**src/rtl/ieee_to_flopoco_encoder_pkg.sv**
```systemverilog
// ieee_to_flopoco_encoder_pkg: shared FloPoCo format constants and exception codes
package ieee_to_flopoco_encoder_pkg;
  localparam int FP_WE = 11;
  localparam int FP_WF = 20;
  localparam int FP_IN_WF = 52;
  localparam int FP_BIAS = 1023;
  localparam int FP_W = FP_WE + FP_WF + 3;
  localparam int EXC_HI = FP_W - 1;
  localparam int EXC_LO = FP_W - 2;
  localparam int SIGN_BIT = FP_WE + FP_WF;
  localparam int EXP_HI = FP_WE + FP_WF - 1;
  localparam int EXP_LO = FP_WF;
  localparam int FRAC_HI = FP_WF - 1;
  localparam int FRAC_LO = 0;
  typedef enum logic [1:0] {
    EXC_ZERO = 2'b00,
    EXC_NORM = 2'b01,
    EXC_INF  = 2'b10,
    EXC_NAN  = 2'b11
  } exc_e;
endpackage

```
**src/rtl/ieee_to_flopoco_encoder_rne_round.sv**
```systemverilog
// ieee_to_flopoco_encoder_rne_round: round-to-nearest-even of {exp,frac} with overflow detect
module ieee_to_flopoco_encoder_rne_round #(
  parameter int WE = 11,
  parameter int WF = 20
) (
  input  logic [WE+WF-1:0] ef,
  input  logic             guard,
  input  logic             sticky,
  output logic [WE+WF-1:0] rounded,
  output logic             overflow
);
  logic round_up;
  assign round_up = guard && (sticky || ef[0]);
  // a fraction carry ripples into the exponent through the single wide add
  assign rounded = ef + {{(WE+WF-1){1'b0}}, round_up};
  assign overflow = &rounded[WF +: WE];
endmodule

```
**src/rtl/ieee_to_flopoco_encoder.sv**
```systemverilog
// ieee_to_flopoco_encoder: 2-stage binary64 to FloPoCo converter with RNE and event counters
module ieee_to_flopoco_encoder
  import ieee_to_flopoco_encoder_pkg::*;
#(
  parameter int WE = FP_WE,
  parameter int WF = FP_WF,
  parameter int IN_WF = FP_IN_WF,
  parameter int CNT_W = 16
) (
  input  logic               clk,
  input  logic               rst,
  input  logic               in_valid,
  output logic               in_ready,
  input  logic [WE+IN_WF:0]  in_data,
  output logic               out_valid,
  input  logic               out_ready,
  output logic [WE+WF+2:0]   out_data,
  output logic               out_inexact,
  input  logic               cnt_clear,
  output logic [CNT_W-1:0]   flush_cnt,
  output logic [CNT_W-1:0]   inexact_cnt
);
  localparam int GW = IN_WF - WF;
  localparam logic [CNT_W-1:0] CNT_MAX = '1;
  logic s1_valid, s2_valid, s1_adv, s2_adv, fire;
  logic s1_sign, s1_guard, s1_sticky, s1_flush, s2_flush;
  logic [WE-1:0] s1_exp, in_exp;
  logic [WF-1:0] s1_frac;
  logic [IN_WF-1:0] in_frac;
  logic in_zero_exp, in_frac_nz, norm, rnd_ovf, s2_inexact_n;
  exc_e s1_exc, in_exc, s2_exc_n;
  logic [WE+WF-1:0] rnd_ef, s2_ef_n;
  assign in_exp = in_data[IN_WF +: WE];
  assign in_frac = in_data[IN_WF-1:0];
  assign in_zero_exp = in_exp == '0;
  assign in_frac_nz = |in_frac;
  assign in_exc = in_zero_exp ? EXC_ZERO : (&in_exp) ? (in_frac_nz ? EXC_NAN : EXC_INF) : EXC_NORM;
  assign s2_adv = !s2_valid || out_ready;
  assign s1_adv = !s1_valid || s2_adv;
  assign in_ready = s1_adv;
  assign out_valid = s2_valid;
  assign fire = s2_valid && out_ready;
  ieee_to_flopoco_encoder_rne_round #(.WE(WE), .WF(WF)) u_rne_round (
    .ef({s1_exp, s1_frac}),
    .guard(s1_guard),
    .sticky(s1_sticky),
    .rounded(rnd_ef),
    .overflow(rnd_ovf)
  );
  assign norm = s1_exc == EXC_NORM;
  assign s2_exc_n = (norm && rnd_ovf) ? EXC_INF : s1_exc;
  assign s2_ef_n = (norm && !rnd_ovf) ? rnd_ef : '0;
  assign s2_inexact_n = s1_flush || (norm && (s1_guard || s1_sticky));
  always_ff @(posedge clk or posedge rst) begin
    if (rst) begin
      s1_valid <= 1'b0;
      s1_sign <= 1'b0;
      s1_exp <= '0;
      s1_frac <= '0;
      s1_guard <= 1'b0;
      s1_sticky <= 1'b0;
      s1_flush <= 1'b0;
      s1_exc <= EXC_ZERO;
      s2_valid <= 1'b0;
      s2_flush <= 1'b0;
      out_data <= '0;
      out_inexact <= 1'b0;
      flush_cnt <= '0;
      inexact_cnt <= '0;
    end else begin
      if (s1_adv) s1_valid <= in_valid;
      if (s1_adv && in_valid) begin
        s1_sign <= in_data[WE+IN_WF];
        s1_exp <= in_exp;
        s1_frac <= in_frac[IN_WF-1 -: WF];
        s1_guard <= in_frac[GW-1];
        s1_sticky <= |in_frac[GW-2:0];
        s1_flush <= in_zero_exp && in_frac_nz;
        s1_exc <= in_exc;
      end
      if (s2_adv) s2_valid <= s1_valid;
      if (s2_adv && s1_valid) begin
        out_data <= {s2_exc_n, s1_sign, s2_ef_n};
        out_inexact <= s2_inexact_n;
        s2_flush <= s1_flush;
      end
      flush_cnt <= cnt_clear ? '0 : (fire && s2_flush && flush_cnt != CNT_MAX) ? flush_cnt + 1'b1 : flush_cnt;
      inexact_cnt <= cnt_clear ? '0 : (fire && out_inexact && inexact_cnt != CNT_MAX) ? inexact_cnt + 1'b1 : inexact_cnt;
    end
  end
endmodule
```
**config.mk**
```make
export PLATFORM = ihp-sg13g2
export DESIGN_NAME = ieee_to_flopoco_encoder
export DESIGN_NICKNAME = d
export VERILOG_FILES = /design/src/rtl/ieee_to_flopoco_encoder_pkg.sv /design/src/rtl/ieee_to_flopoco_encoder_rne_round.sv /design/src/rtl/ieee_to_flopoco_encoder.sv
export SDC_FILE = /design/constraint.sdc
export NUM_CORES = 1
export LEC_CHECK = 0
export ABC_AREA = 1
export BUFFER_PORTS_ARGS = -buffer_cell sg13g2_buf_2
export CAP_MARGIN = 10
export CORE_UTILIZATION = 54
export CTS_BUF_LIST = sg13g2_buf_2
export DETAILED_ROUTE_END_ITERATION = 8
export PLACE_DENSITY = 0.89
export SYNTH_ARGS = -nofsm -noshare
export SYNTH_HDL_FRONTEND = slang
export SYNTH_SLANG_ARGS = --single-unit
```
**constraint.sdc**
```tcl
create_clock -name clk -period 7.45 [get_ports clk]
set_input_delay 1.49 -clock clk [delete_from_list [all_inputs] [get_ports clk]]
set_output_delay 1.49 -clock clk [all_outputs]
set_load 0.02 [all_outputs]
```
## Word level (Yosys, flattened, before mapping)

Cells that the tools add are included.
W data, S select, Z words.

| storage, ports and cells | value |
|---|---|
| bits in registers | 107 |
| bits in latches | 0 |
| bits in writable memories | 0 |
| memory bits (read-only) | 0 |
| input port bits | 69 |
| output and inout port bits | 69 |
| word-level logic and storage cells | 56 |
| memories | 0 |

| operators by class | value |
|---|---|
| add/sub/neg operators | 3 |
| multipliers | 0 |
| divide/modulo/power cells | 0 |
| $lt $le $gt $ge | 0 |
| equality and inequality tests | 3 |
| shifts and indexed selects | 0 |
| muxes and demuxes | 9 |
| bitwise operators | 0 |
| reductions and logical operators | 27 |

Operator list:

| kind | number |
|---|---|
| $mux W16 | 4 |
| $reduce_or A52 Y1 | 1 |
| $add A16 B1 Y16 const B | 2 |
| $ne A16 B16 Y1 const B | 2 |
| $add A31 B1 Y31 | 1 |
| $mux W31 | 1 |
| $reduce_or A31 Y1 | 1 |
| $reduce_and A11 Y1 | 2 |
| $logic_and A1 B1 Y1 | 12 |
| $logic_not A11 Y1 | 1 |
| $mux W2 | 3 |
| $logic_or A1 B1 Y1 | 5 |
| $reduce_bool A2 Y1 | 2 |
| $logic_not A1 Y1 | 3 |
| $eq A2 B1 Y1 const B | 1 |
| $mux W1 | 1 |

## Logic depth before layout (Yosys ltp)

Gate-level depths: netlist of run 1.

| logic depth | value |
|---|---|
| word-level depth | 7 |
| depth in mapped cells | 20 |
| depth with buffers taken out | 19 |

## By module

Synthesis of run 1 repeated with hierarchy kept, for this count alone.

| second synthesis, totals | value |
|---|---|
| cells, all modules | 638 |
| area, all modules | 9979.2 µm² |

Modules (own cells, without submodules):

| module | times used | cells each | area an instance (µm²) | seq. area each (µm²) |
|---|---|---|---|---|
| ieee_to_flopoco_encoder | 1 | 548 | 9082.9 | 5241.8 |
| ieee_to_flopoco_encoder_rne_round | 1 | 90 | 896.3 | 0.0 |

## Least setup slack after synthesis of run 1

OpenSTA, ideal clock, no wires.

| path | value |
|---|---|
| path kind | in2out |
| start | in out_ready |
| end | out in_ready |
| arrival | 1.744 ns |
| required time | 5.960 ns |
| path slack | 4.216 ns |
| stages on the path | 2 |
| buffers on the path | 0 |
| cells stage by stage | inv_1 -> nand3_1 |

| between the ends | value |
|---|---|
| longest elaborated chain between the ends | 2 |

Ends and longest elaborated chain:

| element | RTL line | source |
|---|---|---|
| start, declared | ieee_to_flopoco_encoder.sv:16 | `input logic out_ready,` |
| $logic_or A1 B1 Y1 | ieee_to_flopoco_encoder.sv:38 | `assign s2_adv = !s2_valid \|\| out_ready;` |
| $logic_or A1 B1 Y1 | ieee_to_flopoco_encoder.sv:39 | `assign s1_adv = !s1_valid \|\| s2_adv;` |
| end, declared | ieee_to_flopoco_encoder.sv:13 | `output logic in_ready,` |

No other way between the ends.

## Worst setup path in the final report of run 1

Same ends and word-level chain as after synthesis.

==> impl_metrics.toml, run 1 <==
[sta]
max_freq_ghz = 0.298
tightest_slew_ns = 0.292
slew_headroom_pct = 88.4
final.min_clock_period_ns = 3.36
fin_hold_ws_ns = 0.304
fin_setup_tns_ns = 0
hold_viol_final = 0
finalSetupViolations = 0
fin_skew_ns = 0.00726
rsz0062_at_grt = "false"
finalCritPeriodShare_pct = 45.1
drv_fanout = 1
drv_slew = 0

[global_routing]
grt_max_degree = 17
grt_overflow_total = 0
grt_pass1_wl_mm = 30.8
grt_antenna_before_repair = 0
track_usage_pct = 9.35
grt_pass1_vias = 4817

[route]
postRouteAntennaNets = 0
wl_metal4_um = 644
metal3_length_mm = 8.89
num_vias = 4835
drt_wl_total_mm = 19.5
metal2_length_mm = 9.93
firstDrtPassIters = 4
drc = 0
viasPerCell = 5.83
wl_per_cell_um = 23.5
drtIter0Drc = 264

[cts]
cts_resized = 0
insertion_delay_ns = 0.34
cts_root_buf = "buf_2"
cts_setup_buffers = 0
htreeDepth = 4
ctsLongestPathBuffers = 2
postCtsHoldBufs = 0
cts_sinks = 107
cts_buffers = 17
cts_tree = "done"
clk_pin_slew_ns = 0.08

[place]
io_buffers = 137
placed_area_um2 = 11000
gp_congestion = 0.615
dp_hpwl_mm = 16.1

[synth]
synth_compound_area_share_pct = 5.85
syn_area_um2 = 9640
synth.area.top_cells = "dfrbpq_1 54%, nand2_1 11%, nor2_1 5.9%"
synth-xor-area-share_pct = 0.452
seq_area_frac_synth_pct = 54.4
yosysWarnings = 1
syn_area_per_cell_um2 = 14.9
yosys.area.top_type_share_pct = 54.4
ys_seq_elements = 107
syn_nets = 717
synth_comb_area_leader = "simple AND/OR/NAND/NOR gates"
synth-simple-area-share_pct = 31.1
yosys.area.top_type = "dfrbpq_1"
synthMuxAreaShare_pct = 0.772
synth_cells = 648
ys_types = 29

[pwr]
total_power_w = 0.00128
power_switching_w = 0.000279
p_int_w = 0.00101
swShare_pct = 21.7
cellPowerDensity_nw_per_um2 = 115
p_leak_nw = 423
p_seq_share_pct = 70.9
power_frac_comb_pct = 16.6
peakVddDrop_v = 0.00118
clockPowerShare_pct = 12.5

[die]
die_x_um = 169
fp-row-count = 34
dieArea_um2 = 28400
die_y_um = 169
core-area_um2 = 17100
n_tap_cell = 0
io_pins = 138
initial_utilization_pct = 56.4

[cells_and_area]
area_growth_syn_to_layout_pct = 15.8
layout_common_cells = "154 x buf_2, 150 x nand2_1, 107 x dfrbpq_1, 95 x inv_1, 79 x nor2_1"
fin_area_um2 = 11200
layout_commonest_cell = "buf_2"
layout-drive-gt1-share_pct = 20.9
num-fill-cells = 861
fin_nets = 895
diodes = 0
final_util_pct = 65.3

[run_status]
status = "finished, violations left"
violations = "fanout limit"

[min_path]
hold_path_class = "flip-flop to flip-flop"

[setup_path]
critPathKind = "primary input to primary output"
crit_path_end_kind = "primary output"
crit_required_ns = 5.96
cp.arrival_ns = 1.87
path_max_fanout = 4
startpoint_type = "primary input"

[run]
maxCapViolations = 0
==> stage by stage <==
step | cells | worst slack [ns]
2_1_floorplan | 648 | 3.91
3_3_place_gp | 807 | 4.11
5_1_grt | 829 | 3.76
3_5_place_dp | 807 | 4.09
6_report | 829 | 4.09
4_1_cts | 829 | 4.09
==> final cells by class <==
class / count / area (µm²) / share of cell area (%)
sequential: 107 / 5240 / 47.0
clock inverter: 5 / 27.2 / 0.244
timing repair buffer: 180 / 1550 / 13.9
multi-input combinational: 429 / 3680 / 33.0
inverter: 91 / 497 / 4.46
clock buffer: 17 / 154 / 1.38
==> path summary, 6_finish.rpt <==
path                                         endpoint                      from  slack [ns]  depth (start not counted)
setup reg to reg              out_data[0]$_DFFE_PP0P_      s1_guard$_DFFE_PP0P_        4.12                         18
max in group asynchronous       s1_exp[9]$_DFFE_PP0P_                       rst        5.05                          6
hold / removal               out_data[16]$_DFFE_PP0P_  out_data[16]$_DFFE_PP0P_        0.30                          2
hold reg to reg              out_data[16]$_DFFE_PP0P_  out_data[16]$_DFFE_PP0P_        0.30                          2
min in group asynchronous  inexact_cnt[8]$_DFFE_PP0P_                       rst        1.47                          2
setup / recovery                             in_ready                 out_ready        4.09                          4
==> logic make-up after synthesis <==
family,count (synthesis)
XOR/XNOR,3
buffers and inverters,112
AND/OR/NAND/NOR,361
flip-flops,107
multiplexers,4
AO/OA/AOI/OAI,61
==> power by group through the flow <==
stage | combinational (W) | sequential [W] | clock, W
global placement | 0.000208 | 0.000924 | 0
global route | 0.000237 | 0.000915 | 0.000187
CTS | 0.000216 | 0.000911 | 0.000165
detailed placement | 0.000215 | 0.000927 | 0
floorplan | 0.0000948 | 0.000954 | 0
finish | 0.000214 | 0.000911 | 0.000160
==> registers in the layout, indices dropped and copies added, names as in the netlist <==
name	count
s1_exc	2
s2_flush	1
s1_valid	1
flush_cnt	16
out_inexact	1
out_valid	1
s1_flush	1
s1_frac	20
s1_sign	1
inexact_cnt	16
s1_sticky	1
s1_guard	1
out_data	34
s1_exp	11
==> Yosys cell counts (all sizes together) <==
master / instances
a21o: 1
a21oi: 19
a221oi: 1
a22oi: 1
and2: 2
and4: 1
buf: 21
dfrbpq: 107
inv: 91
mux2: 4
nand2: 158
nand2b: 4
nand3: 13
nand4: 21
nor2: 79
nor2b: 10
nor3: 60
nor4: 13
o21ai: 39
xnor2: 3
==> critical path: stages <==
cell and delay (ns):
buf_2 0.06, inv_1 0.07, nand3_1 0.12, buf_2 0.13
==> layer usage <==
| layer | share of wire, % | GRT usage (%) |
|---|---|---|
| Metal4 | 3.3 | 0.0800 |
| Metal2 | 51 | 23.1 |
| Metal5 | 0.11 | 0 |
| Metal3 | 46 | 15.1 |
(Power assumes the default switching activity.)
==> run 2, diff against run 1 <==
--- a/config.mk
+++ b/config.mk
@@ -5,7 +5,7 @@
 export SDC_FILE = /design/constraint.sdc
 export NUM_CORES = 1
 export LEC_CHECK = 0
-export ABC_AREA = 1
+export ABC_AREA = 0
 export BUFFER_PORTS_ARGS = -buffer_cell sg13g2_buf_2
 export CAP_MARGIN = 10
 export CORE_UTILIZATION = 54
==> constraint.sdc (replaced) <==
create_clock -name clk -period 3.1 [get_ports clk]
set_input_delay 0.62 -clock clk [delete_from_list [all_inputs] [get_ports clk]]
set_output_delay 0.62 -clock clk [all_outputs]
set_load 0.02 [all_outputs]
==> run 2 against run 1 <==
Effect of this change:
- the flow still finishes with violations (fanout limit)
- global-route usage shrank 0.44 points
- combinational power grew 82%
- via count shrank 15%
- core utilization shrank 1.1 points
- cell count shrank 18%
- die area shrank 0.89%
- setup slack lost 3.1 ns
- design area shrank 2.0%
- largest cell class unchanged
==> impl_metrics.toml, run 2 <==
[run_status]
status = "finished, violations left"
violations = "fanout limit"

[min_path]
hold_path_class = "flip-flop to flip-flop"
hold_depth = 2
worstHoldEndpoint = "out_data[19]$_DFFE_PP0P_"
hp-start = "out_data[19]$_DFFE_PP0P_"

[cells_and_area]
diodes = 0
fin_nets = 743
largest_register_ffs = 34
multi_input_area_um2 = 3920
layout-drive-gt1-share_pct = 23.8
final_cell_count_no_fill = 677
area_growth_syn_to_layout_pct = 14.7
layout_commonest_cell = "buf_2"
regMostFlops = "out_data"
num-fill-cells = 824
regArea_um2 = 5240
largestRegisters = "out_data (34), s1_frac (20)"
layout_common_cells = "154 x buf_2, 107 x dfrbpq_1, 61 x nand2_1, 44 x nor2_1, 39 x buf_1"

[synth]
yosys.area.top_type = "dfrbpq_1"
synth.area.top_cells = "dfrbpq_1 55%, mux2_1 6.9%, xor2_1 5.3%"
ys_types = 29
synthFlopType = "dfrbpq_1"
synth_cells = 506
yosysWarnings = 1
synth.most_common_cell = "dfrbpq_1"
ys_seq_elements = 107
yosys.area.top_type_share_pct = 55.0
synth.top_cells.by_count = "107 x dfrbpq_1, 61 x nand2_1, 44 x nor2_1"
syn_nets = 575
seq_area_frac_synth_pct = 55.0
syn_area_per_cell_um2 = 18.8
syn_area_um2 = 9530

[global_routing]
grt_max_degree = 17
grt_antenna_before_repair = 0
track_usage_pct = 8.91
grt_pass1_vias = 4241
grt_pass1_wl_mm = 28.8
grt_overflow_total = 0

[pwr]
p_seq_share_pct = 73.3
p_leak_nw = 444
power_frac_comb_pct = 13.4
cellPowerDensity_nw_per_um2 = 266
swShare_pct = 20.0
peakVddDrop_v = 0.00266
power_switching_w = 0.000582
p_int_w = 0.00232
clockPowerShare_pct = 13.3

[sta]
rsz0062_at_grt = "false"
fin_setup_tns_ns = 0
finalCritPeriodShare_pct = 68.2
fin_skew_ns = 0.0190
drv_fanout = 1
slew_headroom_pct = 84.0
finalSetupViolations = 0
drv_slew = 0
max_freq_ghz = 0.473
final.min_clock_period_ns = 2.11
hold_viol_final = 0
tightest_slew_ns = 0.402

[cts]
cts_resized = 0
cts_setup_buffers = 0
insertion_delay_ns = 0.35
ctsLongestPathBuffers = 2
clk_pin_slew_ns = 0.09
cts_buffers = 17
htreeDepth = 4
cts_sinks = 107
postCtsHoldBufs = 0
cts_root_buf = "buf_2"
cts_tree = "done"

[setup_path]
crit_buf_inv = 2
cp.arrival_ns = 2.32
critical_path.top_delay_family = "simple AND/OR/NAND/NOR gates"
cp_cell_sequence = "nand4_1 > nor4_2 > nand3b_1 > mux2_2 > nand4_1 > buf_1 > buf_1 > o21ai_1"
crit_path_end_kind = "flip-flop"
critPathKind = "flip-flop to flip-flop"
rr_endpoint = "out_data[0]$_DFFE_PP0P_"
r2r_setup_slack_ns = 0.99
path_max_fanout = 8
r2r_start = "s1_frac[2]$_DFFE_PP0P_"
reg2regPathDepth = 8
crit_required_ns = 3.31
startpoint_type = "flip-flop"
cpMaxStageDelayCell = "nor4_2"
slowest_delay_ns = 0.36

[run]
maxCapViolations = 0

[die]
dieArea_um2 = 28200
io_pins = 138
initial_utilization_pct = 56.0
n_tap_cell = 0
core-area_um2 = 17000
die_x_um = 168
die_y_um = 168
fp-row-count = 34

[route]
viasPerCell = 6.07
num_vias = 4111
wl_per_cell_um = 27.1
postRouteAntennaNets = 0
drc = 0
drtIter0Drc = 203
firstDrtPassIters = 4
drt_wl_total_mm = 18.4

[place]
dp_hpwl_mm = 15.1
io_buffers = 137
placed_cells_incl_taps = 655
gp_congestion = 0.654
==> run 2: how the worst max path moves through the flow <==
stage	slack, ns	cells after the start	to	from
after global placement	1.20	8	out_data[5]$_DFFE_PP0P_	s1_frac[5]$_DFFE_PP0P_
final	0.99	8	out_data[0]$_DFFE_PP0P_	s1_frac[2]$_DFFE_PP0P_
after CTS	0.99	8	out_data[11]$_DFFE_PP0P_	s1_frac[5]$_DFFE_PP0P_
after floorplan	0.43	1	flush_cnt[0]$_DFFE_PP0P_	rst
after detailed placement	1.04	8	out_data[11]$_DFFE_PP0P_	s1_frac[5]$_DFFE_PP0P_
after global routing	0.83	8	out_data[11]$_DFFE_PP0P_	s1_frac[2]$_DFFE_PP0P_
==> run 2: cells by family (layout without fill, tap and decap cells) <==
logic type                after synthesis  in the layout  synth area share [%]
AOI/OAI and AO/OA                      46             46                  4.40
xor gates and xnor gates               54             54                  8.23
buffers and inverters                  39            210                  3.88
DFF                                   107            107                  55.0
muxes                                  38             38                  7.27
and+or+nand+nor                       222            222                  21.2
==> run 2: final cells by class <==
cell class	count	share of cell area [%]
Sequential cell	107	48.0
Multi-Input combinational cell	360	35.8
Timing Repair Buffer	176	14.0
Clock buffer	17	1.41
Inverter	12	0.598
Clock inverter	5	0.249
==> run 2: tightest hold or removal path, stage by stage (launching register included) <==
cell	delay, ns
dfrbpq_1	0.20
nand2_1	0.04
o21ai_1	0.04
==> run 2: layer usage <==
metal	vias up	track usage [%]	wire, µm
Metal1	2176	-	-
Metal2	1852	23.0	9760
Metal3	83	13.7	8250
Metal4	0	0	343
Metal5	-	0	0
==> run 2: power groups by stage <==
stage / sequential (W) / clock [W] / combinational, W
6_report: 0.00213 / 0.000386 / 0.000390
2_1_floorplan: 0.00220 / 0 / 0.000196
3_3_place_gp: 0.00216 / 0 / 0.000379
5_1_grt: 0.00214 / 0.000446 / 0.000425
3_5_place_dp: 0.00217 / 0 / 0.000392
4_1_cts: 0.00213 / 0.000400 / 0.000394
==> run 2: through the flow <==
step | cell area, µm² | power (W) | setup WS (ns) | util, % | hold slack (ns)
2_1_floorplan | 9530 | 0.00240 | 0.434 | - | 0.272
3_3_place_gp | 10800 | 0.00254 | 1.20 | 63.1 | 0.275
3_5_place_dp | 10800 | 0.00256 | 1.04 | 63.1 | 0.278
4_1_cts | 10900 | 0.00292 | 0.991 | 64.2 | 0.300
5_1_grt | 10900 | 0.00301 | 0.834 | 64.2 | 0.321
6_report | 10900 | 0.00291 | 0.987 | 64.2 | 0.300
==> run 3, diff against run 2 <==
==> constraint.sdc (replaced) <==
create_clock -name clk -period 2 [get_ports clk]
set_input_delay 0.4 -clock clk [delete_from_list [all_inputs] [get_ports clk]]
set_output_delay 0.4 -clock clk [all_outputs]
set_load 0.02 [all_outputs]
==> run 3 against run 2 <==
Effect of this change:
- the flow still finishes with violations (fanout limit)
- via count rose by 4.0%
- hold slack got worse by 0.088 ns
- clock skew fell by 0.0015 ns
- first-iteration DRC count rose by 4.4%
- maximum frequency rose by 21%
- setup slack got worse by 0.74 ns
- critical endpoint is now out_data[4]$_DFFE_PP0P_
- sequential power rose by 54%
- clock power rose by 55%
- core utilization rose by 0.14 points
- critical path depth did not move
==> impl_metrics.toml, run 3 (synthesis results as in run 2) <==
[setup_path]
crit_path_end_kind = "flip-flop"
cp_cell_sequence = "and4_2 > nand4_1 > nand3b_1 > mux2_2 > nand4_1 > buf_4 > buf_2 > o21ai_1"
path_max_fanout = 8
crit_required_ns = 2.22
cpMaxStageDelayCell = "dfrbpq_1"
critPathKind = "flip-flop to flip-flop"
r2r_setup_slack_ns = 0.25
startpoint_type = "flip-flop"
rr_endpoint = "out_data[4]$_DFFE_PP0P_"
reg2regPathDepth = 8
crit_buf_inv = 2
cp.arrival_ns = 1.97
path_common_cell = "nand4_1"
r2r_start = "s1_frac[15]$_DFFE_PP0P_"
cp-startpoint = "s1_frac[15]$_DFFE_PP0P_"
critical_path.top_delay_family = "simple AND/OR/NAND/NOR gates"
slowest_delay_ns = 0.25

[cts]
postCtsHoldBufs = 0
cts_resized = 0
ctsLongestPathBuffers = 2
cts_sinks = 107
insertion_delay_ns = 0.35
cts_setup_buffers = 0
cts_tree = "done"
htreeDepth = 4
cts_root_buf = "buf_2"
clk_pin_slew_ns = 0.08
cts_buffers = 17

[pwr]
p_leak_nw = 442
peakVddDrop_v = 0.00387
cellPowerDensity_nw_per_um2 = 412

[route]
drtIter0Drc = 212
postRouteAntennaNets = 0
drt_wl_total_mm = 19.2
firstDrtPassIters = 5
num_vias = 4276
drc = 0
viasPerCell = 6.31
wl_per_cell_um = 28.4

[place]
dp_hpwl_mm = 15.8
io_buffers = 137
gp_congestion = 0.650

[cells_and_area]
largestRegisters = "out_data (34), s1_frac (20)"
fin_nets = 744
diodes = 0
layout-drive-gt1-share_pct = 24.6
final_util_pct = 64.3
largest_register_ffs = 34
layout_commonest_cell = "buf_2"
regMostFlops = "out_data"
layout_common_cells = "158 x buf_2, 107 x dfrbpq_1, 61 x nand2_1, 44 x nor2_1, 36 x mux2_1"
area_growth_syn_to_layout_pct = 15.0

[global_routing]
grt_max_degree = 17
track_usage_pct = 9.26
grt_antenna_before_repair = 0
grt_overflow_total = 0
grt_pass1_vias = 4266
grt_pass1_wl_mm = 29.9

[die]
io_pins = 138
initial_utilization_pct = 56.0
fp-row-count = 34
die_y_um = 168
n_tap_cell = 0
core-area_um2 = 17000
die_x_um = 168
dieArea_um2 = 28200

[sta]
fin_setup_tns_ns = 0
tightest_slew_ns = 0.355
finalSetupViolations = 0
max_freq_ghz = 0.571
fin_skew_ns = 0.0175
hold_viol_final = 0
drv_fanout = 1
drv_slew = 0
rsz0062_at_grt = "false"
final.min_clock_period_ns = 1.75
slew_headroom_pct = 85.8
finalCritPeriodShare_pct = 87.5

[run]
maxCapViolations = 0

[min_path]
hold_depth = 2
worstHoldEndpoint = "flush_cnt[13]$_DFFE_PP0P_"
hold_path_class = "primary input to flip-flop"
hp-start = "cnt_clear"

[run_status]
status = "finished, violations left"
violations = "fanout limit"
==> run 3: final cells by class <==
class	instances	area (µm²)
Clock buffer	17	154
Timing Repair Buffer	177	1550
Inverter	12	67.1
Multi-Input combinational cell	360	3920
Sequential cell	107	5240
Fill cell	825	6070
Clock inverter	5	27.2
==> run 3: per-stage QoR <==
| stage | cells | power [W] | cell area, µm² | setup WS, ns | hold WS (ns) |
|---|---|---|---|---|---|
| final | 678 | 0.00451 | 11000 | 0.249 | 0.212 |
| after global routing | 678 | 0.00467 | 11000 | 0.0898 | 0.167 |
| after CTS | 678 | 0.00453 | 11000 | 0.245 | 0.192 |
| after detailed placement | 656 | 0.00397 | 10800 | 0.274 | 0.277 |
| after global placement | 656 | 0.00394 | 10800 | 0.369 | 0.273 |
| after floorplan | 506 | 0.00370 | 9530 | 0.455 | 0.272 |
==> run 3: worst max path at each step <==
| stage | endpoint | cells past startpoint |
|---|---|---|
| finish | out_data[4]$_DFFE_PP0P_ | 8 |
| global route | out_data[4]$_DFFE_PP0P_ | 8 |
| CTS | out_data[13]$_DFFE_PP0P_ | 8 |
| detailed placement | out_data[0]$_DFFE_PP0P_ | 8 |
| global placement | out_data[5]$_DFFE_PP0P_ | 8 |
| floorplan | flush_cnt[0]$_DFFE_PP0P_ | 1 |
==> run 3: power breakdown <==
| part | switching (W) | internal (W) | total (W) |
|---|---|---|---|
| Clock | 0.000425 | 0.000174 | 0.000600 |
| Sequential | 0.000141 | 0.00315 | 0.00329 |
| Combinational | 0.000338 | 0.000277 | 0.000614 |
| Total | 0.000903 | 0.00360 | 0.00451 |
==> run 3: layer usage <==
layer   wire length [µm]  global-route usage (%)
Metal2             10200                    24.4
Metal3              8250                    13.7
Metal4               738                   0.178
Metal5                 6                       0
